===== src/rtl/ui_cfg_pkg.sv =====
// Shared types for the button-driven LED configuration controller:
// per-button FSM state, the event bundle each button FSM emits, and brightness stepping.
package ui_cfg_pkg;

   typedef enum logic [1:0] {
      IDLE = 2'd0,
      DOWN = 2'd1,
      LONG = 2'd2
   } btn_state_t;

   typedef struct packed {
      logic press;
      logic short_press;
      logic long_press;
      logic repeat_press;
   } btn_evt_t;

   // Saturating brightness step in either direction.
   function automatic logic [7:0] step_bright(input logic [7:0] b, input logic [7:0] step, input logic up);
      logic [8:0] sum;
      sum = {1'b0, b} + {1'b0, step};
      if (up) begin
         step_bright = sum[8] ? 8'hFF : sum[7:0];
      end else begin
         step_bright = (b < step) ? 8'h00 : (b - step);
      end
   endfunction

endpackage


===== src/rtl/btn_fsm.sv =====
// Per-button press classifier: press, short, long and auto-repeat pulses, all registered.
// A button held through reset stays disarmed until it has been seen released.
module btn_fsm
   import ui_cfg_pkg::*;
#(
   parameter int LONG_MS   = 500,
   parameter int REPEAT_MS = 100
) (
   input  logic     clock,
   input  logic     reset,
   input  logic     tick,
   input  logic     btn,
   output btn_evt_t evt
);

   localparam int CMAX = (LONG_MS > REPEAT_MS) ? LONG_MS : REPEAT_MS;
   localparam int CW   = $clog2(CMAX + 1);
   localparam logic [CW-1:0] LONG_LAST = CW'(LONG_MS - 1);
   localparam logic [CW-1:0] REP_LAST  = CW'(REPEAT_MS - 1);
   localparam logic [CW-1:0] CNT_SAT   = {CW{1'b1}};

   btn_state_t    state_q, state_d;
   logic          armed_q, armed_d;
   logic [CW-1:0] cnt_q, cnt_d, cnt_inc;
   btn_evt_t      evt_q, evt_d;

   assign cnt_inc = (cnt_q == CNT_SAT) ? cnt_q : (cnt_q + CW'(1));
   assign evt     = evt_q;

   always_comb begin
      state_d = state_q;
      armed_d = armed_q | ~btn;
      cnt_d   = cnt_q;
      evt_d   = '0;
      case (state_q)
         IDLE: begin
            if (armed_q && btn) begin
               state_d     = DOWN;
               evt_d.press = 1'b1;
               cnt_d       = '0;
            end
         end
         DOWN: begin
            if (!btn) begin
               state_d           = IDLE;
               evt_d.short_press = 1'b1;
            end else if (tick) begin
               if (cnt_q == LONG_LAST) begin
                  state_d          = LONG;
                  evt_d.long_press = 1'b1;
                  cnt_d            = '0;
               end else begin
                  cnt_d = cnt_inc;
               end
            end
         end
         LONG: begin
            // Release from a long hold is silent.
            if (!btn) begin
               state_d = IDLE;
            end else if (tick) begin
               if (cnt_q == REP_LAST) begin
                  evt_d.repeat_press = 1'b1;
                  cnt_d              = '0;
               end else begin
                  cnt_d = cnt_inc;
               end
            end
         end
         default: state_d = IDLE;
      endcase
   end

   always_ff @(posedge clock or posedge reset) begin
      if (reset) begin
         state_q <= IDLE;
         armed_q <= 1'b0;
         cnt_q   <= '0;
         evt_q   <= '0;
      end else begin
         state_q <= state_d;
         armed_q <= armed_d;
         cnt_q   <= cnt_d;
         evt_q   <= evt_d;
      end
   end

endmodule


===== src/rtl/ui_config_ctrl.sv =====
// Button UI to LED-engine configuration: tick prescaler, three button FSMs,
// shadow mode/brightness with dirty flag, and a valid/ready output register.
module ui_config_ctrl
   import ui_cfg_pkg::*;
#(
   parameter int TICK_DIV       = 50000,
   parameter int LONG_MS        = 500,
   parameter int REPEAT_MS      = 100,
   parameter int NUM_MODES      = 8,
   parameter int BRIGHT_STEP    = 16,
   parameter int BRIGHT_DEFAULT = 128
) (
   input  logic                         clock,
   input  logic                         reset,
   input  logic                         btn_mode,
   input  logic                         btn_up,
   input  logic                         btn_down,
   output logic [$clog2(NUM_MODES)-1:0] mode,
   output logic [7:0]                   brightness,
   output logic                         cfg_valid,
   input  logic                         cfg_ready
);

   localparam int MW = $clog2(NUM_MODES);
   localparam int TW = (TICK_DIV > 1) ? $clog2(TICK_DIV) : 1;
   localparam logic [TW-1:0] TICK_LAST = TW'(TICK_DIV - 1);
   localparam logic [MW-1:0] MODE_LAST = MW'(NUM_MODES - 1);
   localparam logic [7:0]    B_DEF     = 8'(BRIGHT_DEFAULT);
   localparam logic [7:0]    B_STEP    = 8'(BRIGHT_STEP);

   logic [TW-1:0] presc_q, presc_d;
   logic          tick_q, tick_d;
   btn_evt_t      evt_mode, evt_up, evt_down;
   logic [MW-1:0] sh_mode_q, sh_mode_d, mode_q, mode_d;
   logic [7:0]    sh_bright_q, sh_bright_d, bright_q, bright_d;
   logic          dirty_q, dirty_d, valid_q, valid_d;
   logic          up_step, dn_step, changed, load;
   logic          evt_unused;

   btn_fsm #(.LONG_MS(LONG_MS), .REPEAT_MS(REPEAT_MS)) u_mode (
      .clock(clock), .reset(reset), .tick(tick_q), .btn(btn_mode), .evt(evt_mode));
   btn_fsm #(.LONG_MS(LONG_MS), .REPEAT_MS(REPEAT_MS)) u_up (
      .clock(clock), .reset(reset), .tick(tick_q), .btn(btn_up), .evt(evt_up));
   btn_fsm #(.LONG_MS(LONG_MS), .REPEAT_MS(REPEAT_MS)) u_down (
      .clock(clock), .reset(reset), .tick(tick_q), .btn(btn_down), .evt(evt_down));

   // Mode reacts only to short/long; brightness ignores short release.
   assign evt_unused = evt_mode.press | evt_mode.repeat_press | evt_up.short_press | evt_down.short_press;
   assign up_step    = evt_up.press | evt_up.long_press | evt_up.repeat_press;
   assign dn_step    = evt_down.press | evt_down.long_press | evt_down.repeat_press;

   assign mode       = mode_q;
   assign brightness = bright_q;
   assign cfg_valid  = valid_q;

   always_comb begin
      presc_d     = (presc_q == TICK_LAST) ? '0 : (presc_q + TW'(1));
      tick_d      = (presc_q == TICK_LAST);
      sh_mode_d   = sh_mode_q;
      sh_bright_d = sh_bright_q;
      if (evt_mode.long_press) begin
         sh_mode_d   = '0;
         sh_bright_d = B_DEF;
      end else begin
         if (evt_mode.short_press) begin
            sh_mode_d = (sh_mode_q == MODE_LAST) ? '0 : (sh_mode_q + MW'(1));
         end else begin
            sh_mode_d = sh_mode_q;
         end
         if (up_step && !dn_step) begin
            sh_bright_d = step_bright(sh_bright_q, B_STEP, 1'b1);
         end else if (dn_step && !up_step) begin
            sh_bright_d = step_bright(sh_bright_q, B_STEP, 1'b0);
         end else begin
            sh_bright_d = sh_bright_q;
         end
      end
      // Saturated no-ops leave the shadow untouched and so raise nothing.
      changed = (sh_mode_d != sh_mode_q) || (sh_bright_d != sh_bright_q);
      load    = !valid_q && dirty_q;
      dirty_d = (dirty_q && !load) || changed;
      mode_d  = mode_q;
      bright_d = bright_q;
      valid_d = valid_q;
      if (load) begin
         mode_d   = sh_mode_q;
         bright_d = sh_bright_q;
         valid_d  = 1'b1;
      end else if (valid_q && cfg_ready) begin
         valid_d = 1'b0;
      end else begin
         valid_d = valid_q;
      end
   end

   always_ff @(posedge clock or posedge reset) begin
      if (reset) begin
         presc_q     <= '0;
         tick_q      <= 1'b0;
         sh_mode_q   <= '0;
         sh_bright_q <= B_DEF;
         dirty_q     <= 1'b0;
         mode_q      <= '0;
         bright_q    <= B_DEF;
         valid_q     <= 1'b0;
      end else begin
         presc_q     <= presc_d;
         tick_q      <= tick_d;
         sh_mode_q   <= sh_mode_d;
         sh_bright_q <= sh_bright_d;
         dirty_q     <= dirty_d;
         mode_q      <= mode_d;
         bright_q    <= bright_d;
         valid_q     <= valid_d;
      end
   end

endmodule


===== config.mk =====
export PLATFORM = asap7
export DESIGN_NAME = ui_config_ctrl
export DESIGN_NICKNAME = d
export VERILOG_FILES = /design/src/rtl/ui_cfg_pkg.sv /design/src/rtl/btn_fsm.sv /design/src/rtl/ui_config_ctrl.sv
export SDC_FILE = /design/constraint.sdc
export NUM_CORES = 1
export LEC_CHECK = 0
export BUFFER_PORTS_ARGS = -buffer_cell BUFx4_ASAP7_75t_R
export CORE_UTILIZATION = 55
export CORNER = TC
export DETAILED_ROUTE_END_ITERATION = 10
export GPL_ROUTABILITY_DRIVEN = 0
export PLACE_DENSITY_LB_ADDON = 0.2
export SLEW_MARGIN = 20
export SYNTH_ARGS = -nofsm -noshare
export SYNTH_HDL_FRONTEND = slang
export SYNTH_SLANG_ARGS = --single-unit

===== constraint.sdc =====
# times in ps, capacitances in fF
create_clock -name clock -period 515 [get_ports clock]
set_clock_uncertainty 20 [all_clocks]
set_input_delay 25.75 -clock clock [delete_from_list [all_inputs] [get_ports clock]]
set_output_delay 25.75 -clock clock [all_outputs]
set_load 2 [all_outputs]

==> results of run 1 <==
[final timing paths]
check	from	endpoint	slack [ps]
worst max-delay path	presc_q[0]	presc_q[15]	110
worst max register to register	presc_q[0]	presc_q[15]	110
min in group clock	btn_mode	u_mode.evt[1]	4
worst min-delay path	reset	u_up.cnt_q[3]	0.9
worst min register to register	presc_q[0]	presc_q[0]	40
max in group asynchronous	reset	mode[1]	354
[power by group through the flow]
stage	clock (mW)	sequential, mW	combinational [mW]
6_report	0.125	0.243	0.216
5_1_grt	0.134	0.246	0.227
4_1_cts	0.127	0.243	0.216
3_5_place_dp	0	0.247	0.214
3_3_place_gp	0	0.247	0.210
2_1_floorplan	0	0.233	0.191
[placed cells by master, fill, tap and decap left out]
| master | synthesis | layout |
|---|---|---|
| DFFASRHQNx1 | 85 | 85 |
| TIEHIx1 | 1 | 85 |
| INVx1 | 49 | 48 |
| NAND2x1 | 38 | 38 |
| AND3x1 | 33 | 33 |
| OR3x1 | 26 | 26 |
| BUFx4 | 0 | 26 |
| AND2x2 | 24 | 24 |
| OAI21x1 | 19 | 19 |
| OA21x2 | 18 | 18 |
| XOR2x2 | 15 | 15 |
| BUFx2 | 12 | 15 |
| AND4x1 | 14 | 14 |
| AO21x1 | 14 | 14 |
| OR4x1 | 13 | 13 |
| OA211x2 | 12 | 12 |
| NOR2x1 | 11 | 11 |
| OR2x2 | 10 | 10 |
| OR5x1 | 8 | 8 |
| AOI21x1 | 8 | 8 |
| AO221x1 | 3 | 3 |
| AND5x1 | 3 | 3 |
| XNOR2x2 | 3 | 3 |
| AOI211x1 | 3 | 3 |
| NOR3x1 | 2 | 2 |
| OAI22x1 | 2 | 2 |
| INVx6 | 0 | 2 |
| BUFx10 | 0 | 2 |
| BUFx3 | 0 | 2 |
| NAND3x1 | 1 | 1 |
| OA33x2 | 1 | 1 |
| AO31x2 | 1 | 1 |
| AO32x1 | 1 | 1 |
| INVx2 | 0 | 1 |
| INVx3 | 0 | 1 |
| INVx4 | 0 | 1 |
| INVx5 | 0 | 1 |
[synthesized netlist by cell type (all sizes together) (8+ instances only)]
library cell	number
OR4	13
XOR2	15
NAND2	38
AO21	14
OA211	12
INV	49
AND3	33
OR5	8
OAI21	19
AND2	24
NOR2	11
OR2	10
BUF	12
OA21	18
AND4	14
OR3	26
DFFASRHQN	85
AOI21	8
[cell families after synthesis]
group / Yosys count
and+or+nand+nor: 183
DFF: 85
AOI/OAI and AO/OA: 82
buffers and inverters: 61
xor gates and xnor gates: 18
other: 1
[worst register-to-register path: stages (launching register included)]
cell and delay, ps:
DFFASRHQNx1 81, OR5x1 63, OR5x1 67, OR5x1 65, OR3x1 39, XOR2x2 36
AND2x2 19
[registers in the layout, indices dropped and copies added, names as in the netlist]
register	flops
presc_q	16
u_down.cnt_q	9
u_mode.cnt_q	9
u_up.cnt_q	9
brightness	8
sh_bright_q	8
mode	3
sh_mode_q	3
u_down.evt	3
u_up.evt	3
u_down.state_q	2
u_mode.evt	2
u_mode.state_q	2
u_up.state_q	2
cfg_valid	1
dirty_q	1
tick_q	1
u_down.armed_q	1
u_mode.armed_q	1
u_up.armed_q	1
[through the flow]
stage          power [mW]  setup WS (ps)  hold slack (ps)  instances  cell area (sq um)
2_1_floorplan       0.424            130            0.312        514               68.1
6_report            0.584            110            0.934        630               74.4
5_1_grt             0.606            100             2.05        630               74.4
3_3_place_gp        0.457            121             29.1        599               71.5
3_5_place_dp        0.461            115             29.2        599               71.5
4_1_cts             0.586            111             1.10        630               74.4
[final cells by class]
cell class              instances  share of cell area (%)
flip-flops and latches         85                    43.3
multi-input cells             283                    39.2
tie cells                      85                    5.00
repair buffers                 34                    4.04
well taps                      78                    3.06
inverters                      49                    2.90
clock buffers                  11                    1.78
clock inverters                 5                   0.666
[routing by layer]
layer | track usage (%) | vias to the layer above | part of all wire (%)
M1 | - | 1640 | -
M2 | 17.5 | 2346 | 40
M3 | 14.8 | 180 | 52
M4 | 1.46 | 20 | 6.3
M5 | 2.48 | 0 | 2.1
M6 | 0 | 0 | 0
M7 | 0 | - | 0
==> impl_results.md, run 1 <==
- Status: finished, final reports clean
- Crit path time final: 405 ps
- Critical Path Slowest Stage Cell: DFFASRHQNx1
- Total number of vias: 4186
- Cell mode on critical path: OR5x1
- Crit path cell chain: OR5x1 -> OR5x1 -> OR5x1 -> OR3x1 -> XOR2x2 -> AND2x2
- Flip-flop and latch area: 32.2 sq um
- Clock root buffer: BUFx4
- Synth area leaders: DFFASRHQNx1 (50%), NAND2x1 (5.2%), AND3x1 (4.5%), XOR2x2 (3.7%), OR3x1 (3.5%)
- Proportion of power drawn by combinational gates: 36.9%
- Final WL: 950 um
- Sequential area share after synthesis: 50.0%
- Vias in the first global route: 3827
- Fill count: 574
- Unrepaired setup endpoints after global routing: no
- Worst EP required: 544 ps
- Drt first pass iters: 3
- Buf+Inv Stages, Crit Path: 0
- Total Neg Setup Slack: 0 ps
- Xor/xnor cell area share of the yosys netlist: 4.48%
- Gr usage total: 7.38%
- Hold buffers post-CTS: 15
- Slew headroom: 45.2%
- Yosys warning count: 1
- Core area: 114 sq um
- Synth Flop Type: DFFASRHQNx1
- CTS tree: built
- Part of the power in registers: 41.6%
- Crit start category: register
- Library cells used by synthesis: 29
- Num CTS Buffers: 9
- First-pass GRT wire length: 1640 um
- CP max stage delay: 81 ps
- Power per cell area: 7850 nW/um^2
- 1st-iter DRT viols: 190
- Setup Buffers After CTS: 0
- Routed len/inst: 1.51 um
- Routed length on M4: 60 um
- Fmax: 2470 MHz
- Die Y: 12.8 um
- H-tree depth: 3
- Area share of fa/ha/maj cells after synthesis: 0%
- Layout cell share with drive strength beyond 1: 24.5%
- Residual DRC count: 0
- Top cell type's share of synthesized area: 50.0%
- Max Fanout on Critical Path: 5
- Drt via density: 6.64
- # rows: 39
- WL M3: 490 um
- I/O pin cnt: 18
- Die width: 12.8 um
- Nets: 553
- Largest area contributor in the netlist: DFFASRHQNx1
- P_sw: 220 uW
- Slew Limit Fails: 0
- CP top delay family: simple AND/OR/NAND/NOR gates
- P_int: 364 uW
- CP Data Arrival Time: 434 ps
- Combinational family with the most area after synthesis: simple AND/OR/NAND/NOR gates
- Core Util, Final: 65.4%
- Post-synthesis compound-gate area fraction: 14.5%
- HP Class: input pin to async pin
- Worst skew pair latency: 65 ps
- Mean post-synth cell area: 0.150 sq um
- Simple-gate share of the synthesized area: 26.3%
- Async SR Flop Fraction: 100%
- Clock power share: 21.5%
- CP endpoint kind: register
- Fin crit share: 78.6%
- CTS Sinks: 85
- Clk buf depth: 2
- Footprint of the multi-input gates: 29.2 sq um
- Levels on crit path: 6
- Area growth, synth to finish: 15.4%
- Slew at the pin closest to its max-slew limit: 175 ps
- Post-Syn Area: 64.5 sq um
- Die Area: 165 sq um
- Worst-path clk slew: 28 ps
- Antenna-violating nets left: 0
- Worst vdd ir: 5.05 mV
- Ant. Diodes: 0
- Grt total ovfl: 0
- Buffers on Ports: 17
- CTS resizes: 0
- Pleak: 49.6 nW
- Detailed placer's ending HPWL: 676 um
- Wl on M2: 378 um
- Fin. Hold Viols: 0
- FF-to-FF path depth: 6
- Maxcap violations: 0
- Synth Register Bits: 85
- Final setup violating endpoints: 0
- Largest net degree at the start of global routing: 40
- Synth Instances: 430
- Switching share of power: 37.6%
- Crit Path Category: register to register
- Initial core utilization: 56.7%
No activity file was read; power rests on OpenSTA's default activity.
==> run 2, diff against run 1 <==
clock period = 370 ps   (was 515 ps; I/O delays follow)
==> impl_results.md, run 2 (synthesis results as in run 1) <==
- Worst vdd ir: 6.28 mV (was 5.05 mV)
- Unrepaired setup endpoints after global routing: no (unchanged)
- Crit path cell chain: OR5x1 -> OR5x1 -> OR5x1 -> OR3x1 -> XOR2x2 -> AND2x2 (unchanged)
- Die width: 12.8 um (unchanged)
- Slew at the pin closest to its max-slew limit: 119 ps (was 175 ps)
- Die Y: 12.8 um (unchanged)
- M2 Usage GRT: 17.9% (was 17.5%)
- Status: finished, final reports clean (unchanged)
- Die Area: 165 sq um (unchanged)
- Setup slack at placement: 31.0 ps (was 115 ps)
- HP Class: input pin to register (was input pin to async pin)
- Vias in the first global route: 3977 (was 3827)
- Reg with most FFs: presc_q (unchanged)
- Max Fanout on Critical Path: 4 (was 5)
- Pleak: 51.8 nW (was 49.6 nW)
- Gr usage total: 7.64% (was 7.38%)
- First-pass GRT wire length: 1720 um (was 1640 um)
- Hold buffers post-CTS: 18 (was 15)
- Final WL: 976 um (was 950 um)
- Slew headroom: 62.7% (was 45.2%)
- Busiest grt layer: M2 (unchanged)
- Total number of vias: 4269 (was 4186)
- Fin crit share: 92.2% (was 78.6%)
- Initial core utilization: 56.7% (unchanged)
- Commonest non-fill, non-tap cells in the layout: DFFASRHQNx1 (85), TIEHIx1 (85), INVx1 (48), NAND2x1 (38), AND3x1 (33) (unchanged)
- Grt M3 use: 15.8% (was 14.8%)
- Antenna-violating nets left: 0 (unchanged)
- Maxcap violations: 0 (unchanged)
- Grt total ovfl: 0 (unchanged)
- H-tree depth: 3 (unchanged)
- Cell mode on critical path: OR5x1 (unchanged)
- Fill count: 592 (was 574)
- Total Neg Setup Slack: 0 ps (unchanged)
- Detailed placer's ending HPWL: 707 um (was 676 um)
- CP Data Arrival Time: 373 ps (was 434 ps)
- CTS resizes: 0 (unchanged)
- CP endpoint kind: register (unchanged)
- Fin. Hold Viols: 0 (unchanged)
- Residual DRC count: 0 (unchanged)
- CP max stage delay: 76 ps (was 81 ps)
- Fmax: 2930 MHz (was 2470 MHz)
- GRT M4 Usage: 1.92% (was 1.46%)
- CTS Sinks: 85 (unchanged)
- Num CTS Buffers: 9 (unchanged)
- Drt first pass iters: 4 (was 3)
- Ant. Diodes: 0 (unchanged)
- Drt via density: 6.62 (was 6.64)
- Crit path time final: 341 ps (was 405 ps)
- Worst-path clk slew: 28 ps (about the same)
- Routed len/inst: 1.51 um (about the same)
- I/O pin cnt: 18 (unchanged)
- Worst skew pair latency: 65 ps (about the same)
- Crit start category: register (unchanged)
- Largest register FFs: 16 (unchanged)
- Area growth, synth to finish: 17.3% (was 15.4%)
- Post-route setup slack: 28.8 ps (was 110 ps)
- Buffers on Ports: 17 (unchanged)
- # rows: 39 (unchanged)
- Largest net degree at the start of global routing: 29 (was 40)
- Slew Limit Fails: 0 (unchanged)
- Setup Buffers After CTS: 0 (unchanged)
- Clk buf depth: 2 (unchanged)
- Core area: 114 sq um (unchanged)
- Worst EP required: 402 ps (was 544 ps)
- Final setup violating endpoints: 0 (unchanged)
- Final hold slack: 4.28 ps (was 0.934 ps)
- Crit Path Category: register to register (unchanged)
- Power per cell area: 10800 nW/um^2 (was 7850 nW/um^2)
- Layout cell share with drive strength beyond 1: 26.5% (was 24.5%)
- Critical Path Slowest Stage Cell: DFFASRHQNx1 (unchanged)
- CTS tree: built (unchanged)
- 1st-iter DRT viols: 87 (was 190)
- Clock root buffer: BUFx4 (unchanged)
- Nets: 568 (was 553)
run 2: worst paths after layout:
kind	endpoint	from	slack, ps	cells after the start
min reg2reg	u_up.cnt_q[7]	u_up.cnt_q[7]	47	1
max	presc_q[15]	presc_q[1]	29	6
min in group asynchronous	u_up.cnt_q[3]	reset	16	5
max in group asynchronous	dirty_q	reset	208	6
min	u_up.armed_q	btn_up	4	5
max reg2reg	presc_q[15]	presc_q[1]	29	6
run 2: final cells by class:
type	instances	area, sq um	share of cell area [%]
clock inverters	5	0.510	0.675
repair buffers	49	4.27	5.65
well taps	78	2.27	3.01
tie cells	85	3.72	4.92
inverters	49	2.16	2.85
clock buffers	11	1.30	1.72
flip-flops and latches	85	32.2	42.6
multi-input cells	283	29.2	38.6
run 2: per-layer routing:
| metal | part of all wire [%] | wire length [um] |
|---|---|---|
| M2 | 39 | 379 |
| M3 | 52 | 506 |
| M4 | 7.5 | 73 |
| M5 | 1.6 | 16 |
| M6 | 0 | 0 |
| M7 | 0 | 0 |
run 2: worst max-delay path: cells and delay by family (launching register included):
| family | cells | cell delay [ps] |
|---|---|---|
| flip-flops | 1 | 76 |
| XOR/XNOR | 1 | 35 |
| AND/OR/NAND/NOR | 5 | 197 |
run 2: power breakdown:
group,total [mW],switching [mW],internal [mW]
Clock,0.171,0.0988,0.0724
Combinational,0.325,0.159,0.167
Sequential,0.323,0.0495,0.274
Total,0.820,0.307,0.513
run 2: stage by stage:
step	util (%)	std cells	total power [mW]	cell area, sq um
detailed placement	63.8	611	0.651	72.5
global route	66.5	645	0.852	75.6
global placement	63.8	611	0.646	72.5
CTS	66.5	645	0.823	75.6
floorplan	-	514	0.591	68.1
finish	66.5	645	0.820	75.6
==> run 3, diff against run 2 <==
==> constraint.sdc (replaced) <==
# times in ps, capacitances in fF
create_clock -name clock -period 370 [get_ports clock]
set_clock_uncertainty 20 [all_clocks]
set_input_delay 37 -clock clock [delete_from_list [all_inputs] [get_ports clock]]
set_output_delay 37 -clock clock [all_outputs]
set_load 2 [all_outputs]
==> impl_results.md, run 3 (synthesis results as in run 1) <==
- Status: finished, final reports clean (unchanged)
- Fin. Hold Viols: 0 (unchanged)
- Clk buf depth: 2 (unchanged)
- 1st-iter DRT viols: 122 (was 87)
- Proportion of power drawn by combinational gates: 38.9% (was 39.7%)
- Power per cell area: 10900 nW/um^2 (was 10800 nW/um^2)
- Largest net degree at the start of global routing: 36 (was 29)
- CTS resizes: 0 (unchanged)
- CTS tree: built (unchanged)
- Slew at the pin closest to its max-slew limit: 156 ps (was 119 ps)
- Clock root buffer: BUFx4 (unchanged)
- CP endpoint kind: register (unchanged)
- Part of the power in registers: 40.1% (was 39.4%)
- CP top delay family: simple AND/OR/NAND/NOR gates (unchanged)
- Final setup violating endpoints: 0 (unchanged)
- Crit path cell chain: OR5x1 -> OR5x1 -> OR5x1 -> OR3x1 -> XOR2x2 -> AND2x2 (unchanged)
- Slew Limit Fails: 0 (unchanged)
- Vias in the first global route: 3976 (was 3977)
- Total power draw: 818 uW (was 820 uW)
- Maxcap violations: 0 (unchanged)
- Slew headroom: 51.1% (was 62.7%)
- M2 Usage GRT: 18.3% (was 17.9%)
- Drt via density: 6.65 (was 6.62)
- Final hold slack: 2.13 ps (was 4.28 ps)
- R2R setup slack: 33 ps (was 29 ps)
- Unrepaired setup endpoints after global routing: no (unchanged)
- Antenna-violating nets left: 0 (unchanged)
- Post-route setup slack: 32.6 ps (was 28.8 ps)
- Drt first pass iters: 3 (was 4)
- Largest register FFs: 16 (unchanged)
- Routed len/inst: 1.55 um (was 1.51 um)
- Switching share of power: 37.6% (was 37.5%)
- Setup Buffers After CTS: 0 (unchanged)
- Buffers on Ports: 17 (unchanged)
- P_int: 510 uW (was 513 uW)
- Nets: 560 (was 568)
- Worst skew pair latency: 64 ps (was 65 ps)
- Grt total ovfl: 0 (unchanged)
- I/O pin cnt: 18 (unchanged)
- Detailed placer's ending HPWL: 726 um (was 707 um)
- Crit Path Category: register to register (unchanged)
- # rows: 39 (unchanged)
- Die Y: 12.8 um (unchanged)
- GRT M4 Usage: 1.55% (was 1.92%)
- CP Data Arrival Time: 369 ps (was 373 ps)
- First-pass GRT wire length: 1730 um (was 1720 um)
- CTS Sinks: 85 (unchanged)
- Residual DRC count: 0 (unchanged)
- Hold buffers post-CTS: 10 (was 18)
- Pleak: 51.0 nW (was 51.8 nW)
- Critical Path Slowest Stage Cell: DFFASRHQNx1 (unchanged)
- Setup slack at placement: 35.5 ps (was 31.0 ps)
- Die Area: 165 sq um (unchanged)
- Die width: 12.8 um (unchanged)
- Core area: 114 sq um (unchanged)
- Reg with most FFs: presc_q (unchanged)
- Commonest non-fill, non-tap cells in the layout: DFFASRHQNx1 (85), TIEHIx1 (85), INVx1 (48), NAND2x1 (38), AND3x1 (33) (unchanged)
- Grt M3 use: 16.1% (was 15.8%)
- Cell mode on critical path: OR5x1 (unchanged)
- Worst-path clk slew: 27 ps (was 28 ps)
- CP max stage delay: 72 ps (was 76 ps)
- Crit path time final: 337 ps (was 341 ps)
- Final WL: 989 um (was 976 um)
- P_sw: 308 uW (was 307 uW)
- HP Class: input pin to register (unchanged)
- H-tree depth: 3 (unchanged)
- Crit start category: register (unchanged)
- Clock power share: 21.0% (was 20.9%)
- Fmax: 2960 MHz (was 2930 MHz)
- Worst EP required: 401 ps (was 402 ps)
- Initial core utilization: 56.7% (unchanged)
- Buf+Inv Stages, Crit Path: 0 (unchanged)
- Fin crit share: 91.2% (was 92.2%)
- Worst vdd ir: 6.69 mV (was 6.28 mV)
- Gr usage total: 7.79% (was 7.64%)
- Ant. Diodes: 0 (unchanged)
- Area growth, synth to finish: 16.8% (was 17.3%)
- Busiest grt layer: M2 (unchanged)
- Num CTS Buffers: 9 (unchanged)
- Layout cell share with drive strength beyond 1: 25.4% (was 26.5%)
- Total number of vias: 4235 (was 4269)
- Core Util, Final: 66.2% (was 66.5%)
- Max Fanout on Critical Path: 3 (was 4)
-- run 3: cell count changes in the layout (fill, tap and decap cells not counted) --
cell / delta
INVx5: +3
BUFx3: -2
CKINVDCx5p33: +1
BUFx6f: +1
INVx4: -1
INVx6: -3
BUFx2: -7
-- run 3: area by class of cell --
type	instances	area [sq um]
timing repair buffer	41	3.73
clock inverter	5	0.700
sequential	85	32.2
tap	78	2.27
multi-input combinational	283	29.2
tie	85	3.72
clock buffer	11	1.30
fill	577	38.4
inverter	49	2.16
-- run 3: per-stage QoR --
step           setup TNS (ps)  instances  cell area (sq um)
2_1_floorplan           -8.97        514               68.2
3_3_place_gp                0        610               72.5
3_5_place_dp                0        610               72.5
4_1_cts                     0        636               75.2
5_1_grt                     0        637               75.3
6_report                    0        637               75.3
-- run 3: worst paths after layout --
path / cells after the start / startpoint / end
setup / recovery: 6 / presc_q[2] / presc_q[15]
hold / removal: 3 / btn_up / u_up.evt[3]
setup reg to reg: 6 / presc_q[2] / presc_q[15]
min in group asynchronous: 3 / reset / presc_q[0]
max in group asynchronous: 4 / reset / u_down.cnt_q[7]
hold reg to reg: 1 / u_up.armed_q / u_up.armed_q
-- run 3: power groups by stage --
stage	Clock, mW	Sequential, mW	Combinational [mW]
finish	0.172	0.328	0.318
global route	0.182	0.332	0.336
CTS	0.174	0.327	0.319
detailed placement	0	0.334	0.317
global placement	0	0.332	0.312
floorplan	0	0.324	0.266
-- run 3: worst reg2reg max path: cells and delay by family, from the launching register on --
family	cells	stage delay, ps
DFF	1	72
and+or+nand+nor	5	197
xor gates and xnor gates	1	35
-- run 3: metal layers --
metal	vias to the layer above	wire, um
M1	1654	-
M2	2417	401
M3	144	520
M4	20	49
M5	0	17
M6	0	0
M7	-	0
